===== src/rtl/hvac_pkg.sv =====
// Shared types and constants for the single-zone HVAC controller.
package hvac_pkg;

    typedef enum logic [2:0] {
        MODE_OFF       = 3'd0,
        MODE_AUTO      = 3'd1,
        MODE_FAST_COOL = 3'd2,
        MODE_ECO       = 3'd3,
        MODE_HEAT      = 3'd4
    } mode_t;

    typedef enum logic [1:0] {
        DEM_IDLE = 2'd0,
        DEM_COOL = 2'd1,
        DEM_HEAT = 2'd2
    } demand_t;

    // Upper |diff| bound of AUTO fan bands 1..3
    localparam int unsigned FAN_BAND1 = 3;
    localparam int unsigned FAN_BAND2 = 5;
    localparam int unsigned FAN_BAND3 = 7;

    // Mode button order; unreachable encodings fall back to OFF
    function automatic mode_t mode_next(input mode_t m);
        mode_t n;
        n = MODE_OFF;
        case (m)
            MODE_OFF:       n = MODE_AUTO;
            MODE_AUTO:      n = MODE_FAST_COOL;
            MODE_FAST_COOL: n = MODE_ECO;
            MODE_ECO:       n = MODE_HEAT;
            default:        n = MODE_OFF;
        endcase
        return n;
    endfunction

endpackage


===== src/rtl/hvac_zone_ctrl_if.sv =====
// User/sensor inputs and actuator outputs of the zone controller.
interface hvac_zone_ctrl_if #(
    parameter int unsigned TEMP_W = 7,
    parameter int unsigned FAN_W  = 3
);
    logic              button_mode;
    logic              button_up;
    logic              button_down;
    logic [TEMP_W-1:0] temperature;
    logic [2:0]        mode;
    logic [TEMP_W-1:0] setpoint;
    logic [FAN_W-1:0]  fan_speed;
    logic              compressor_on;
    logic              heater_on;
    logic              lockout;

    modport master (
        output button_mode, button_up, button_down, temperature,
        input  mode, setpoint, fan_speed, compressor_on, heater_on, lockout
    );

    modport slave (
        input  button_mode, button_up, button_down, temperature,
        output mode, setpoint, fan_speed, compressor_on, heater_on, lockout
    );
endinterface


===== src/rtl/hvac_fan_ramp.sv =====
// Fan level register that steps one level toward its target every RAMP_CYC cycles.
module hvac_fan_ramp #(
    parameter int unsigned FAN_W    = 3,
    parameter int unsigned RAMP_CYC = 4
) (
    input  logic             clk,
    input  logic             rst_n,
    input  logic [FAN_W-1:0] target,
    output logic [FAN_W-1:0] level
);
    localparam int unsigned CNT_W = (RAMP_CYC > 1) ? $clog2(RAMP_CYC) : 1;

    logic [CNT_W-1:0] cnt_q, cnt_d;
    logic [FAN_W-1:0] level_q, level_d;

    // Counter keeps running across target changes; only a match clears it
    always_comb begin
        cnt_d   = cnt_q;
        level_d = level_q;
        if (level_q == target) begin
            cnt_d = '0;
        end else if (cnt_q == CNT_W'(RAMP_CYC - 1)) begin
            cnt_d   = '0;
            level_d = (target > level_q) ? level_q + FAN_W'(1) : level_q - FAN_W'(1);
        end else begin
            cnt_d = cnt_q + CNT_W'(1);
        end
    end

    always_ff @(posedge clk or negedge rst_n) begin
        if (!rst_n) begin
            cnt_q   <= '0;
            level_q <= '0;
        end else begin
            cnt_q   <= cnt_d;
            level_q <= level_d;
        end
    end

    assign level = level_q;

endmodule


===== src/rtl/hvac_zone_ctrl.sv =====
// Single-zone climate controller: mode/setpoint buttons, cool/heat demand FSM, fan ramp.
// Optional HVAC_AUTO_REPEAT_EN adds hold-to-repeat on the setpoint buttons.
module hvac_zone_ctrl
    import hvac_pkg::*;
#(
    parameter int unsigned TEMP_W      = 7,
    parameter int unsigned SET_MIN     = 18,
    parameter int unsigned SET_MAX     = 26,
    parameter int unsigned SET_INIT    = 22,
    parameter int unsigned HYST        = 1,
    parameter int unsigned FAN_LEVELS  = 4,
    parameter int unsigned RAMP_CYC    = 4,
    parameter int unsigned MIN_OFF_CYC = 16
`ifdef HVAC_AUTO_REPEAT_EN
    , parameter int unsigned REPEAT_CYC = 32
`endif
) (
    input  logic             clk,
    input  logic             reset,
    hvac_zone_ctrl_if.slave  bus
);
    localparam int unsigned FAN_W  = $clog2(FAN_LEVELS + 1);
    localparam int unsigned TMR_W  = $clog2(MIN_OFF_CYC + 1);
    localparam int          HYST_I = int'(HYST);

    mode_t             mode_q, mode_d;
    logic [TEMP_W-1:0] setpoint_q, setpoint_d;
    demand_t           state_q, state_d;
    logic [TMR_W-1:0]  timer_q, timer_d;
    logic              comp_q, comp_d;
    logic              heat_q, heat_d;
    logic              lock_q, lock_d;
    logic [2:0]        btn_q, btn_d;

    logic              mode_press_c, up_press_c, dn_press_c;
    logic              up_evt_c, dn_evt_c;
    logic signed [TEMP_W:0] diff_c;
    int                diff_i;
    int                mag_i;
    logic              cool_req_c, heat_req_c, cool_mode_c, heat_mode_c;
    int unsigned       fan_tgt_i;
    logic [FAN_W-1:0]  fan_tgt_c;
    logic [FAN_W-1:0]  fan_level;

    assign btn_d        = {bus.button_mode, bus.button_up, bus.button_down};
    assign mode_press_c = bus.button_mode & ~btn_q[2];
    assign up_press_c   = bus.button_up   & ~btn_q[1];
    assign dn_press_c   = bus.button_down & ~btn_q[0];

`ifdef HVAC_AUTO_REPEAT_EN
    localparam int unsigned REP_W = $clog2(REPEAT_CYC + 1);

    logic [REP_W-1:0] rep_q, rep_d;
    logic             rep_step_c;
    logic             held_c;

    // Continuous hold of exactly one setpoint button past its press edge
    assign held_c = (bus.button_up & ~bus.button_down & btn_q[1]) |
                    (bus.button_down & ~bus.button_up & btn_q[0]);

    always_comb begin
        rep_d      = '0;
        rep_step_c = 1'b0;
        if (held_c) begin
            if (rep_q == REP_W'(REPEAT_CYC - 1)) begin
                rep_step_c = 1'b1;
            end else begin
                rep_d = rep_q + REP_W'(1);
            end
        end
    end

    always_ff @(posedge clk or negedge reset) begin
        if (!reset) rep_q <= '0;
        else        rep_q <= rep_d;
    end

    assign up_evt_c = up_press_c | (rep_step_c & bus.button_up);
    assign dn_evt_c = dn_press_c | (rep_step_c & bus.button_down);
`else
    assign up_evt_c = up_press_c;
    assign dn_evt_c = dn_press_c;
`endif

    assign diff_c = $signed({1'b0, bus.temperature}) - $signed({1'b0, setpoint_q});
    assign diff_i = int'(diff_c);
    assign mag_i  = (diff_i < 0) ? -diff_i : diff_i;

    // Mode cycling and saturating setpoint
    always_comb begin
        mode_d     = mode_q;
        setpoint_d = setpoint_q;
        if (mode_q > MODE_HEAT) begin
            mode_d = MODE_OFF;
        end else if (mode_press_c) begin
            mode_d = mode_next(mode_q);
        end
        if (up_evt_c && !dn_evt_c && (setpoint_q < TEMP_W'(SET_MAX))) begin
            setpoint_d = setpoint_q + TEMP_W'(1);
        end else if (dn_evt_c && !up_evt_c && (setpoint_q > TEMP_W'(SET_MIN))) begin
            setpoint_d = setpoint_q - TEMP_W'(1);
        end
    end

    always_comb begin
        cool_req_c  = 1'b0;
        cool_mode_c = 1'b0;
        case (mode_q)
            MODE_AUTO:      begin cool_mode_c = 1'b1; cool_req_c = (diff_i > HYST_I);     end
            MODE_FAST_COOL: begin cool_mode_c = 1'b1; cool_req_c = (diff_i > 0);          end
            MODE_ECO:       begin cool_mode_c = 1'b1; cool_req_c = (diff_i > 2 * HYST_I); end
            default:        begin cool_mode_c = 1'b0; cool_req_c = 1'b0;                  end
        endcase
        heat_mode_c = (mode_q == MODE_AUTO) || (mode_q == MODE_HEAT);
        heat_req_c  = heat_mode_c && (diff_i < -HYST_I);
    end

    // Demand FSM; leaving COOL arms the compressor min-off timer
    always_comb begin
        state_d = state_q;
        timer_d = (timer_q != '0) ? timer_q - TMR_W'(1) : timer_q;
        case (state_q)
            DEM_IDLE: begin
                if (cool_req_c && !lock_q) state_d = DEM_COOL;
                else if (heat_req_c)       state_d = DEM_HEAT;
            end
            DEM_COOL: begin
                if ((diff_i <= 0) || !cool_mode_c) begin
                    state_d = DEM_IDLE;
                    timer_d = TMR_W'(MIN_OFF_CYC);
                end
            end
            DEM_HEAT: begin
                if ((diff_i >= 0) || !heat_mode_c) state_d = DEM_IDLE;
            end
            default: state_d = DEM_IDLE;
        endcase
        comp_d = (state_d == DEM_COOL);
        heat_d = (state_d == DEM_HEAT);
        lock_d = (timer_d != '0);
    end

    always_comb begin
        fan_tgt_i = 0;
        case (mode_q)
            MODE_FAST_COOL: fan_tgt_i = FAN_LEVELS;
            MODE_ECO,
            MODE_HEAT:      fan_tgt_i = (state_q != DEM_IDLE) ? 1 : 0;
            MODE_AUTO: begin
                if      (mag_i <= HYST_I)         fan_tgt_i = 0;
                else if (mag_i <= int'(FAN_BAND1)) fan_tgt_i = 1;
                else if (mag_i <= int'(FAN_BAND2)) fan_tgt_i = 2;
                else if (mag_i <= int'(FAN_BAND3)) fan_tgt_i = 3;
                else                               fan_tgt_i = FAN_LEVELS;
            end
            default:        fan_tgt_i = 0;
        endcase
        if (fan_tgt_i > FAN_LEVELS) fan_tgt_i = FAN_LEVELS;
        fan_tgt_c = FAN_W'(fan_tgt_i);
    end

    always_ff @(posedge clk or negedge reset) begin
        if (!reset) begin
            mode_q     <= MODE_OFF;
            setpoint_q <= TEMP_W'(SET_INIT);
            state_q    <= DEM_IDLE;
            timer_q    <= '0;
            comp_q     <= 1'b0;
            heat_q     <= 1'b0;
            lock_q     <= 1'b0;
            btn_q      <= '0;
        end else begin
            mode_q     <= mode_d;
            setpoint_q <= setpoint_d;
            state_q    <= state_d;
            timer_q    <= timer_d;
            comp_q     <= comp_d;
            heat_q     <= heat_d;
            lock_q     <= lock_d;
            btn_q      <= btn_d;
        end
    end

    hvac_fan_ramp #(
        .FAN_W    (FAN_W),
        .RAMP_CYC (RAMP_CYC)
    ) u_fan_ramp (
        .clk    (clk),
        .rst_n  (reset),
        .target (fan_tgt_c),
        .level  (fan_level)
    );

    assign bus.mode          = mode_q;
    assign bus.setpoint      = setpoint_q;
    assign bus.fan_speed     = fan_level;
    assign bus.compressor_on = comp_q;
    assign bus.heater_on     = heat_q;
    assign bus.lockout       = lock_q;

endmodule


===== src/flat_wrapper.sv =====
// flat-port wrapper written by rule: the top's interface ports become plain ports
module hvac_zone_ctrl_flat import hvac_pkg::*;
#(
    parameter int unsigned TEMP_W      = 7,
    parameter int unsigned SET_MIN     = 18,
    parameter int unsigned SET_MAX     = 26,
    parameter int unsigned SET_INIT    = 22,
    parameter int unsigned HYST        = 1,
    parameter int unsigned FAN_LEVELS  = 4,
    parameter int unsigned RAMP_CYC    = 4,
    parameter int unsigned MIN_OFF_CYC = 16

)
  (clk, reset, bus_button_mode, bus_button_up, bus_button_down, bus_temperature, bus_mode, bus_setpoint, bus_fan_speed, bus_compressor_on, bus_heater_on, bus_lockout);
  hvac_zone_ctrl_if #(.TEMP_W(TEMP_W), .FAN_W(3)) bus_i ();
  input  logic clk;
  input  logic reset;
  input wire logic [$bits(bus_i.button_mode)-1:0] bus_button_mode;
  input wire logic [$bits(bus_i.button_up)-1:0] bus_button_up;
  input wire logic [$bits(bus_i.button_down)-1:0] bus_button_down;
  input wire logic [$bits(bus_i.temperature)-1:0] bus_temperature;
  output wire logic [$bits(bus_i.mode)-1:0] bus_mode;
  output wire logic [$bits(bus_i.setpoint)-1:0] bus_setpoint;
  output wire logic [$bits(bus_i.fan_speed)-1:0] bus_fan_speed;
  output wire logic [$bits(bus_i.compressor_on)-1:0] bus_compressor_on;
  output wire logic [$bits(bus_i.heater_on)-1:0] bus_heater_on;
  output wire logic [$bits(bus_i.lockout)-1:0] bus_lockout;
  assign bus_i.button_mode = bus_button_mode;
  assign bus_i.button_up = bus_button_up;
  assign bus_i.button_down = bus_button_down;
  assign bus_i.temperature = bus_temperature;
  assign bus_mode = bus_i.mode;
  assign bus_setpoint = bus_i.setpoint;
  assign bus_fan_speed = bus_i.fan_speed;
  assign bus_compressor_on = bus_i.compressor_on;
  assign bus_heater_on = bus_i.heater_on;
  assign bus_lockout = bus_i.lockout;
  hvac_zone_ctrl #(.TEMP_W(TEMP_W), .SET_MIN(SET_MIN), .SET_MAX(SET_MAX), .SET_INIT(SET_INIT), .HYST(HYST), .FAN_LEVELS(FAN_LEVELS), .RAMP_CYC(RAMP_CYC), .MIN_OFF_CYC(MIN_OFF_CYC)) u_core (.clk(clk), .reset(reset), .bus(bus_i));
endmodule

===== config.mk =====
export PLATFORM = asap7
export DESIGN_NAME = hvac_zone_ctrl_flat
export DESIGN_NICKNAME = d
export VERILOG_FILES = /design/src/rtl/hvac_pkg.sv /design/src/rtl/hvac_zone_ctrl_if.sv /design/src/rtl/hvac_fan_ramp.sv /design/src/rtl/hvac_zone_ctrl.sv /design/src/flat_wrapper.sv
export SDC_FILE = /design/constraint.sdc
export NUM_CORES = 1
export LEC_CHECK = 0
export BUFFER_PORTS_ARGS = -buffer_cell BUFx2_ASAP7_75t_R
export CAP_MARGIN = 15
export CORE_ASPECT_RATIO = 0.5
export CORE_MARGIN = 2
export CORE_UTILIZATION = 64
export CORNER = BC
export CTS_CLUSTER_DIAMETER = 50
export DETAILED_ROUTE_END_ITERATION = 7
export MAX_ROUTING_LAYER = M5
export PLACE_DENSITY = 0.86
export SYNTH_ARGS = -nofsm -noshare
export SYNTH_HDL_FRONTEND = slang
export SYNTH_HIERARCHICAL = 1
export SYNTH_MINIMUM_KEEP_SIZE = 0
export SYNTH_SLANG_ARGS = --single-unit

===== constraint.sdc =====
# times in ps, capacitances in fF
create_clock -name clk -period 910 [get_ports clk]
set_input_delay 182 -clock clk [delete_from_list [all_inputs] [get_ports clk]]
set_output_delay 182 -clock clk [all_outputs]
set_load 10 [all_outputs]

==> flow_metrics.py, run 1 <==
metrics = {
    "finish": {
        "seq_area_um2": 9.86,
        "final_layout_size_suffix_gt1_share_pct": 37.7,
        "multi_input_area_um2": 19.9,
        "final_cells": 315,
        "antennaDiodeCount": 0,
        "final_common_cell": "BUFx2",
        "syn_to_final_growth_pct": 10.2,
        "mostFrequentLayoutCells": "BUFx2, DFFASRHQNx1, TIEHIx1, INVx1, NAND2x1",
        "fin_nets": 297,
        "n_fill_cell": 240,
        "post-route-util_pct": 77.6,
    },
    "floorplanning": {
        "ios": 28,
        "die_y_um": 8.99,
        "row_count": 17,
        "dieArea_um2": 126,
        "core_area_um2": 45.4,
        "initial_core_util_pct": 70.4,
        "die_w_um": 14.0,
    },
    "timing": {
        "slew_viol_final": 0,
        "setup_tns_ps": 0,
        "finalClockSkew_ps": 3.78,
        "relSlewSlack_pct": 68.9,
        "hold_ws_ps": 45.8,
        "setup_violations": 0,
        "max_freq_ghz": 2.15,
        "timing.final.crit_period_ps": 464,
        "fin_crit_sh_pct": 51.0,
        "rsz0062_at_grt": "no",
        "hold_viol": 0,
        "worstMarginPinSlew_ps": 99.4,
    },
    "route": {
        "vias": 2272,
        "drc": 0,
        "dr_wl_m4_um": 59,
        "drt_iter0_drc": 71,
        "wire_per_inst_um": 1.76,
        "wl_m2_um": 192,
        "firstDrtPassIters": 4,
        "ant_nets": 0,
        "finalWirelength_um": 553,
        "dr_wl_m3_um": 278,
        "drt-vias-per-instance": 7.21,
    },
    "logic_synthesis": {
        "yosysWarnings": 34,
        "synth_cell_types": 41,
        "seq_area_frac_synth_pct": 30.9,
        "ys_seq_elements": 26,
        "synth_cells": 237,
        "syn_area_um2": 31.9,
        "synth_ff_type": "DFFASRHQNx1",
        "async_flop_share_pct": 100,
        "syn-mean-instance-area_um2": 0.135,
    },
    "cts": {
        "htree_levels": 1,
        "hold_buffers": 0,
        "cts_setup_buffers": 0,
        "insertion_delay_ps": 39,
        "cts_resized": 0,
        "root_buffer": "BUFx2",
        "cts.path.max_buffers": 2,
        "cts_made_buffers": 3,
        "cts_tree": "done",
        "clkSinkCount": 26,
        "cts.reportedPaths.clkPinSlew_ps": 35,
    },
    "run": {
        "cap_violations": 0,
    },
    "pwr": {
        "power_density_nw_per_um2": 12500,
        "total_power_uw": 439,
        "leakage_uw": 0.0204,
        "vdd_drop_max_mv": 4.14,
    },
    "placed_design": {
        "dp_cells": 311,
        "detailed_place_hpwl_um": 448,
        "io_buffers": 27,
        "place.gp.congestion": 0.654,
    },
    "worst_setup_path": {
        "ff2ff_path_depth": 12,
        "critPathSlowestCell": "OA31x2",
        "timing.rr.end": "u_core/u_fan_ramp/level[0]$_DFFE_PN0P_",
        "crit_family": "XOR/XNOR gates",
        "crit_required_ps": 937,
        "reg2reg_from": "u_core/bus.setpoint[1]$_DFFE_PN1P_",
        "crit_fanout": 5,
        "cp_num_buf_inv": 1,
        "timing.critical_path.mode_cell": "XNOR2x2",
        "cp_data_arrival_time_ps": 491,
        "r2r_slack_ps": 525,
        "path_cells": "BUFx2, NOR2x1, FAx1, XNOR2x2, XNOR2x2, OR2x2, AND5x1, AND3x1, AO21x1, AO32x1, XNOR2x1, OA31x2, XNOR2x2",
        "critPathMaxStageDelay_ps": 33,
        "crit_type": "in -> reg",
        "cp-startpoint": "bus_temperature[0]",
        "startpoint_type": "primary input",
        "endpoint_kind": "register",
    },
    "grt": {
        "grt_usage_pct": 7.10,
        "grt_max_degree": 27,
        "grt-ovfl-total": 0,
        "grt_pass1_wl_um": 917,
        "grt_pass1_vias": 2108,
    },
    "min_path": {
        "min-delay-start": "u_core/timer_q[4]$_DFF_PN0_",
        "holdPathStages": 1,
        "hp-class": "reg -> reg",
        "hold_end": "u_core/timer_q[4]$_DFF_PN0_",
    },
    "status": {
        "outcome": "finished clean",
    },
}
## Yosys cell counts, drive strengths merged, types with 2 or more instances
cell / instances / area share, %
OA21: 10 / 3.2
AOI211: 2 / 1.1
INV: 24 / 3.3
AND5: 3 / 1.1
OAI21: 6 / 2.2
OR3: 8 / 2.3
OA211: 5 / 1.8
AND4: 4 / 1.4
TIEHI: 2 / 0.27
OA22: 2 / 0.91
AO22: 3 / 1.2
MAJ: 3 / 1.2
FA: 3 / 1.9
AND2: 11 / 3.0
AND3: 17 / 4.7
XOR2: 7 / 3.5
OR4: 5 / 1.6
BUF: 11 / 3.2
NOR3: 4 / 2.0
OR2: 10 / 2.7
XNOR2: 19 / 9.7
AO21: 9 / 2.6
AOI21: 2 / 0.73
DFFASRHQN: 26 / 31
NAND2: 19 / 5.2
NOR2: 11 / 3.0
AO32: 5 / 1.8
## logic make-up after synthesis
kind of cell / count (synthesis) / synth area share, %
other: 2 / 0.274
adder cells (fa/ha/maj): 6 / 3.15
AND/OR/NAND/NOR: 94 / 27.9
buffers and inverters: 35 / 6.58
flip-flops: 26 / 30.9
XOR/XNOR: 26 / 13.2
AO/OA/AOI/OAI: 48 / 18.0
## through the flow
step                      cell area [µm²]  setup WS, ps
after global placement               34.9           411
final                                35.2           446
after detailed placement             34.9           406
after global routing                 35.2           442
after CTS                            35.2           447
after floorplan                      33.0           441
## worst max path at each step
stage | end | cells after the start
final | u_core/u_fan_ramp/level[0]$_DFFE_PN0P_ | 13
after global routing | u_core/u_fan_ramp/level[0]$_DFFE_PN0P_ | 13
after CTS | u_core/u_fan_ramp/level[0]$_DFFE_PN0P_ | 13
after detailed placement | u_core/u_fan_ramp/level[0]$_DFFE_PN0P_ | 13
after global placement | u_core/u_fan_ramp/level[0]$_DFFE_PN0P_ | 13
after floorplan | u_core/u_fan_ramp/level[0]$_DFFE_PN0P_ | 12
## per-layer routing
layer | share of wire, % | vias to the layer above | track usage (%)
M1 | - | 865 | -
M2 | 35 | 1236 | 10.3
M3 | 50 | 144 | 11.6
M4 | 11 | 27 | 2.83
M5 | 4.2 | 0 | 1.69
M6 | 0 | 0 | -
M7 | 0 | - | -
## registers in the layout, indices dropped and copies added, names as in the netlist
register	flops
u_core/bus.setpoint	7
u_core/bus.heater_on	1
u_core/timer_q	5
u_core/bus.mode	3
u_core/btn_q	3
u_core/bus.lockout	1
u_core/bus.compressor_on	1
u_core/u_fan_ramp/cnt_q	2
u_core/u_fan_ramp/level	3
## where the power goes
| group | total (µW) | internal [µW] | leakage [µW] | switching, µW |
|---|---|---|---|---|
| sequential | 109 | 69.7 | 0.00300 | 39.5 |
| clock | 19.4 | 5.22 | 0.000179 | 14.2 |
| combinational | 311 | 149 | 0.0172 | 162 |
## final cells by class
class,count,share of cell area [%]
Tie cell,26,3.23
Tap cell,34,2.82
Sequential cell,26,28.0
Clock inverter,1,0.207
Timing Repair Buffer,27,5.59
Clock buffer,3,0.622
Multi-Input combinational cell,174,56.5
Inverter,24,3.03
No activity file was read; power rests on OpenSTA's default activity.
==> run 2, diff against run 1 <==
- CORE_UTILIZATION: 64 -> 53
- PLACE_DENSITY: 0.86 -> 0.76
- clock period: 910 -> 370 ps (I/O delays scaled with it)
==> run 2 against run 1 <==
  * Global-route usage is 0.71 points lower
  * Combinational power rose to 2.6 times the previous value
  * Sequential power is 130% higher
  * First-iteration DRC count decreased by 31%
  * Critical path depth is 1 lower
  * Clock-buffer cell count unchanged
  * Sequential cell count is the same
  * Critical path type is now reg -> reg
  * Critical endpoint unchanged
  * Largest cell class unchanged
  * Largest power group unchanged
==> flow_metrics.py, run 2 (synthesis gave the netlist of run 1 again) <==
metrics = {
    "placed_design": {
        "detailed_place_hpwl_um": 456,
        "post-place-ws_ps": -7.04,
        "place.gp.congestion": 0.602,
        "dp_cells": 328,
        "io_buffers": 27,
    },
    "timing": {
        "rsz0062_at_grt": "no",
        "slew_viol_final": 0,
        "hold_viol": 0,
        "hold_ws_ps": 30.0,
        "worstMarginPinSlew_ps": 90.5,
        "relSlewSlack_pct": 71.7,
        "setup_tns_ps": 0,
        "setup_violations": 0,
        "max_freq_ghz": 2.91,
        "worst_slack_ps": 25.9,
        "finalClockSkew_ps": 2.40,
        "fin_crit_sh_pct": 93.0,
        "timing.final.crit_period_ps": 344,
    },
    "worst_setup_path": {
        "crit_required_ps": 400,
        "critPathMaxStageDelay_ps": 48,
        "cp_num_buf_inv": 1,
        "endpoint_kind": "register",
        "critPathSlowestCell": "DFFASRHQNx1",
        "crit_family": "adder cells",
        "path_cells": "INVx2, FAx1, MAJx2, MAJx2, XNOR2x2, OR4x2, NOR2x1, AO21x1, AND3x1, XNOR2x1, OA31x2, XNOR2x2",
        "cp_data_arrival_time_ps": 374,
        "startpoint_type": "register",
        "crit_fanout": 5,
        "crit_type": "reg -> reg",
    },
    "cts": {
        "cts_tree": "done",
        "cts.path.max_buffers": 2,
        "hold_buffers": 0,
        "insertion_delay_ps": 41,
        "cts_made_buffers": 3,
        "clkSinkCount": 26,
        "root_buffer": "BUFx4",
        "cts.reportedPaths.clkPinSlew_ps": 22,
        "htree_levels": 1,
        "cts_resized": 0,
        "cts_setup_buffers": 0,
    },
    "route": {
        "drt-vias-per-instance": 6.64,
        "firstDrtPassIters": 3,
        "drc": 0,
        "finalWirelength_um": 558,
        "ant_nets": 0,
        "drt_iter0_drc": 49,
        "wire_per_inst_um": 1.68,
        "vias": 2206,
    },
    "grt": {
        "grt_pass1_vias": 2167,
        "busiest_layer": "M2",
        "grt_pass1_wl_um": 951,
        "grt_use_m4_pct": 2.53,
        "grt_max_degree": 27,
        "use_m2_pct": 10.2,
        "grt-ovfl-total": 0,
        "grt_usage_pct": 6.39,
        "grtUsagem3_pct": 9.96,
    },
    "floorplanning": {
        "initial_core_util_pct": 57.0,
        "dieArea_um2": 142,
        "core_area_um2": 56.0,
        "ios": 28,
        "row_count": 19,
        "die_w_um": 15.0,
        "die_y_um": 9.49,
    },
    "finish": {
        "fin_nets": 310,
        "antennaDiodeCount": 0,
        "final_cells": 332,
        "mostFrequentLayoutCells": "BUFx2, DFFASRHQNx1, TIEHIx1, INVx1, NAND2x1",
        "largest_register_ffs": 7,
        "final_layout_size_suffix_gt1_share_pct": 40.8,
        "final_common_cell": "BUFx2",
        "syn_to_final_growth_pct": 14.5,
    },
    "pwr": {
        "power_density_nw_per_um2": 30900,
        "leakage_uw": 0.0215,
        "vdd_drop_max_mv": 12.5,
    },
    "status": {
        "outcome": "finished clean",
    },
    "run": {
        "cap_violations": 0,
    },
    "min_path": {
        "hp-class": "in -> reg",
    },
}
==> run 2: stage by stage <==
stage / instance area [µm²] / util (%) / total power [µW]
6_report: 36.5 / 65.3 / 1130
5_1_grt: 36.5 / 65.3 / 1170
4_1_cts: 36.5 / 65.3 / 1130
3_5_place_dp: 36.2 / 64.6 / 1080
3_3_place_gp: 36.2 / 64.6 / 1070
2_1_floorplan: 33.0 / - / 973
==> run 2: area by class of cell <==
class / instances / area [µm²]
inverter: 24 / 1.08
tie: 26 / 1.14
multi-input combinational: 174 / 19.9
tap: 38 / 1.11
clock buffer: 3 / 0.306
timing repair buffer: 40 / 3.11
sequential: 26 / 9.86
clock inverter: 1 / 0.0729
fill: 311 / 19.4
==> run 2: routing by layer <==
layer  up-vias  routed length (µm)
M7           -                   0
M5           0                  16
M2        1226                 223
M4          18                  46
M6           0                   0
M1         890                   -
M3          72                 272
==> run 2: worst paths after layout <==
| kind | startpoint | end | slack [ps] | cells after the start |
|---|---|---|---|---|
| min | bus_button_up | u_core/btn_q[1]$_DFF_PN0_ | 30 | 1 |
| max in group asynchronous | reset | u_core/bus.setpoint[2]$_DFFE_PN1P_ | 284 | 1 |
| max | u_core/bus.setpoint[1]$_DFFE_PN1P_ | u_core/u_fan_ramp/level[0]$_DFFE_PN0P_ | 26 | 12 |
| min in group asynchronous | reset | u_core/u_fan_ramp/level[0]$_DFFE_PN0P_ | 43 | 1 |
| min reg2reg | u_core/timer_q[4]$_DFF_PN0_ | u_core/timer_q[4]$_DFF_PN0_ | 45 | 1 |
| max reg2reg | u_core/bus.setpoint[1]$_DFFE_PN1P_ | u_core/u_fan_ramp/level[0]$_DFFE_PN0P_ | 26 | 12 |
==> run 2: power by group <==
part / internal, µW / total (µW) / switching (µW)
Sequential: 171 / 252 / 80.9
Clock: 21.2 / 57.0 / 35.8
Combinational: 400 / 819 / 418
==> run 3, diff against run 2 <==
- ABC_AREA: not set -> 1
- CORE_UTILIZATION: 53 -> 54
==> run 3 against run 2 <==
  * Non-clock buffer count grew 9
  * Total power grew 12%
  * Core utilization grew 1.9 points
  * Setup slack lost 0.064 ps
  * Clock-buffer cell count is the same
  * Global-route usage grew 0.35 points
  * Critical path depth grew 5
  * Hold slack lost 1.2 ps
  * Design area grew 14%
  * Register-to-register slack is essentially flat
==> flow_metrics.py, run 3 <==
metrics = {
    "route": {
        "wire_per_inst_um": 1.54,
        "firstDrtPassIters": 3,
        "drt_iter0_drc": 50,
        "vias": 2472,
        "dr_wl_m4_um": 54,
        "finalWirelength_um": 615,
        "drt-vias-per-instance": 6.18,
        "ant_nets": 0,
        "drc": 0,
        "dr_wl_m3_um": 302,
        "wl_m2_um": 234,
    },
    "worst_setup_path": {
        "cp_num_buf_inv": 1,
        "endpoint_kind": "register",
        "critPathSlowestCell": "DFFASRHQNx1",
        "cp_data_arrival_time_ps": 374,
        "startpoint_type": "register",
        "cp.depth": 17,
        "r2r_slack_ps": 26,
        "crit_fanout": 5,
        "crit_type": "reg -> reg",
        "crit_family": "simple AND/OR/NAND/NOR gates",
        "path_cells": "INVx2, FAx1, NAND3x1, NAND2x1, NAND2x1, NOR2x1, NOR2x1, NOR2x1, OA22x2, NAND3x1, NOR2x1, NOR2x1, NOR2x2, NOR2x2, NOR3x1, OAI21x1, XOR2x1",
        "ff2ff_path_depth": 17,
        "timing.rr.end": "u_core/u_fan_ramp/level[2]$_DFFE_PN0P_",
        "timing.critical_path.mode_cell": "NOR2x1",
        "critPathMaxStageDelay_ps": 48,
        "reg2reg_from": "u_core/bus.setpoint[1]$_DFFE_PN1P_",
        "crit_required_ps": 400,
    },
    "finish": {
        "fin_area_um2": 41.5,
        "largest_register_ffs": 7,
        "antennaDiodeCount": 0,
        "syn_to_final_growth_pct": 15.4,
        "final_cells": 400,
        "final_common_cell": "INVx1",
        "final_layout_size_suffix_gt1_share_pct": 30.8,
        "mostFrequentLayoutCells": "INVx1, NOR2x1, NAND2x1, BUFx2",
        "fin_nets": 376,
    },
    "placed_design": {
        "io_buffers": 27,
        "detailed_place_hpwl_um": 529,
        "place_area_um2": 41.1,
        "dp_cells": 396,
        "place.gp.congestion": 0.599,
        "post-place-ws_ps": -2.75,
    },
    "logic_synthesis": {
        "synth_top_area_share_pct": 27.4,
        "yosysMostFrequentCell": "INVx1",
        "seq_area_frac_synth_pct": 27.4,
        "ys_seq_elements": 26,
        "synth_ff_type": "DFFASRHQNx1",
        "synth_area_leaders": "DFFASRHQNx1, NOR2x1, NAND2x1, XOR2x2, OAI21x1",
        "syn-mean-instance-area_um2": 0.124,
        "synth_cell_types": 34,
        "yosysWarnings": 34,
        "ys_top_cells_by_count": "INVx1, NOR2x1, NAND2x1, DFFASRHQNx1",
        "synth_cells": 290,
        "syn_area_um2": 36.0,
        "async_flop_share_pct": 100,
        "synth_top_area_cell": "DFFASRHQNx1",
    },
    "cts": {
        "cts.reportedPaths.clkPinSlew_ps": 22,
        "cts_setup_buffers": 0,
        "cts_tree": "done",
        "cts_made_buffers": 3,
        "insertion_delay_ps": 42,
        "cts_resized": 0,
        "hold_buffers": 0,
        "cts.path.max_buffers": 2,
        "clkSinkCount": 26,
        "root_buffer": "BUFx4",
        "htree_levels": 1,
    },
    "timing": {
        "max_freq_ghz": 2.91,
        "slew_viol_final": 0,
        "rsz0062_at_grt": "no",
        "setup_tns_ps": 0,
        "relSlewSlack_pct": 70.6,
        "finalClockSkew_ps": 2.52,
        "setup_violations": 0,
        "fin_crit_sh_pct": 93.0,
        "timing.final.crit_period_ps": 344,
        "worst_slack_ps": 25.8,
        "hold_viol": 0,
        "worstMarginPinSlew_ps": 94.2,
    },
    "pwr": {
        "power.share.switching_pct": 53.3,
        "clkPwrFrac_pct": 4.5,
        "vdd_drop_max_mv": 7.66,
        "power_density_nw_per_um2": 30500,
        "intPower_uw": 591,
        "leakage_uw": 0.0237,
        "total_power_uw": 1270,
        "comb_power_share_pct": 77.9,
        "switchingPower_uw": 676,
        "pwr-share-seq_pct": 17.6,
    },
    "floorplanning": {
        "die_y_um": 9.77,
        "core_area_um2": 61.8,
        "dieArea_um2": 152,
        "row_count": 20,
        "initial_core_util_pct": 58.2,
        "die_w_um": 15.5,
        "ios": 28,
    },
    "grt": {
        "grt-ovfl-total": 0,
        "grtUsagem3_pct": 9.97,
        "grt_use_m4_pct": 2.61,
        "grt_pass1_vias": 2382,
        "grt_usage_pct": 6.74,
        "grt_pass1_wl_um": 1050,
        "grt_max_degree": 27,
        "busiest_layer": "M2",
        "use_m2_pct": 11.0,
    },
    "min_path": {
        "hold_end": "u_core/btn_q[1]$_DFF_PN0_",
        "min-delay-start": "bus_button_up",
        "holdPathStages": 1,
        "hp-class": "in -> reg",
    },
    "status": {
        "outcome": "finished clean",
    },
    "run": {
        "cap_violations": 0,
    },
}
==> run 3: kinds of logic after synthesis <==
kind of cell | share of synthesized area (%)
adders and majority gates | 2.43
AOI/OAI and AO/OA | 17.7
buffers and inverters | 9.40
DFF | 27.4
other | 0.243
xor gates and xnor gates | 9.48
and+or+nand+nor | 33.4
==> run 3: through the flow <==
step	hold WS, ps	util, %
after floorplan	40.9	-
after global placement	42.4	66.6
after detailed placement	43.1	66.6
after CTS	27.7	67.2
after global routing	27.0	67.2
final	28.9	67.2
==> run 3: area by class of cell <==
class / instances / area (µm²)
repair buffers: 49 / 3.89
well taps: 40 / 1.17
multi-input cells: 203 / 22.7
clock inverters: 1 / 0.0729
tie cells: 26 / 1.14
flip-flops and latches: 26 / 9.86
fillers: 353 / 20.3
clock buffers: 3 / 0.306
inverters: 52 / 2.43
==> run 3: power groups by stage <==
| stage | clock (µW) | combinational, µW | sequential [µW] |
|---|---|---|---|
| floorplan | 0 | 865 | 211 |
| global placement | 0 | 977 | 225 |
| detailed placement | 0 | 991 | 226 |
| CTS | 57.7 | 992 | 223 |
| global route | 60.3 | 1030 | 227 |
| finish | 56.8 | 987 | 224 |
==> run 3: per-layer routing <==
metal | up-vias | share of wire, %
M7 | - | 0
M3 | 92 | 49
M6 | 0 | 0
M1 | 1008 | -
M4 | 17 | 8.8
M5 | 0 | 3.9
M2 | 1355 | 38
==> run 3: how the worst max path moves through the flow <==
stage / from / slack, ps / endpoint
2_1_floorplan: bus_temperature[1] / 2 / u_core/u_fan_ramp/level[2]$_DFFE_PN0P_
3_3_place_gp: bus_temperature[0] / 4 / u_core/u_fan_ramp/level[2]$_DFFE_PN0P_
3_5_place_dp: bus_temperature[0] / -3 / u_core/u_fan_ramp/level[0]$_DFFE_PN0P_
4_1_cts: u_core/bus.setpoint[1]$_DFFE_PN1P_ / 26 / u_core/u_fan_ramp/level[0]$_DFFE_PN0P_
5_1_grt: u_core/bus.setpoint[1]$_DFFE_PN1P_ / 13 / u_core/u_fan_ramp/level[2]$_DFFE_PN0P_
6_report: u_core/bus.setpoint[1]$_DFFE_PN1P_ / 26 / u_core/u_fan_ramp/level[2]$_DFFE_PN0P_
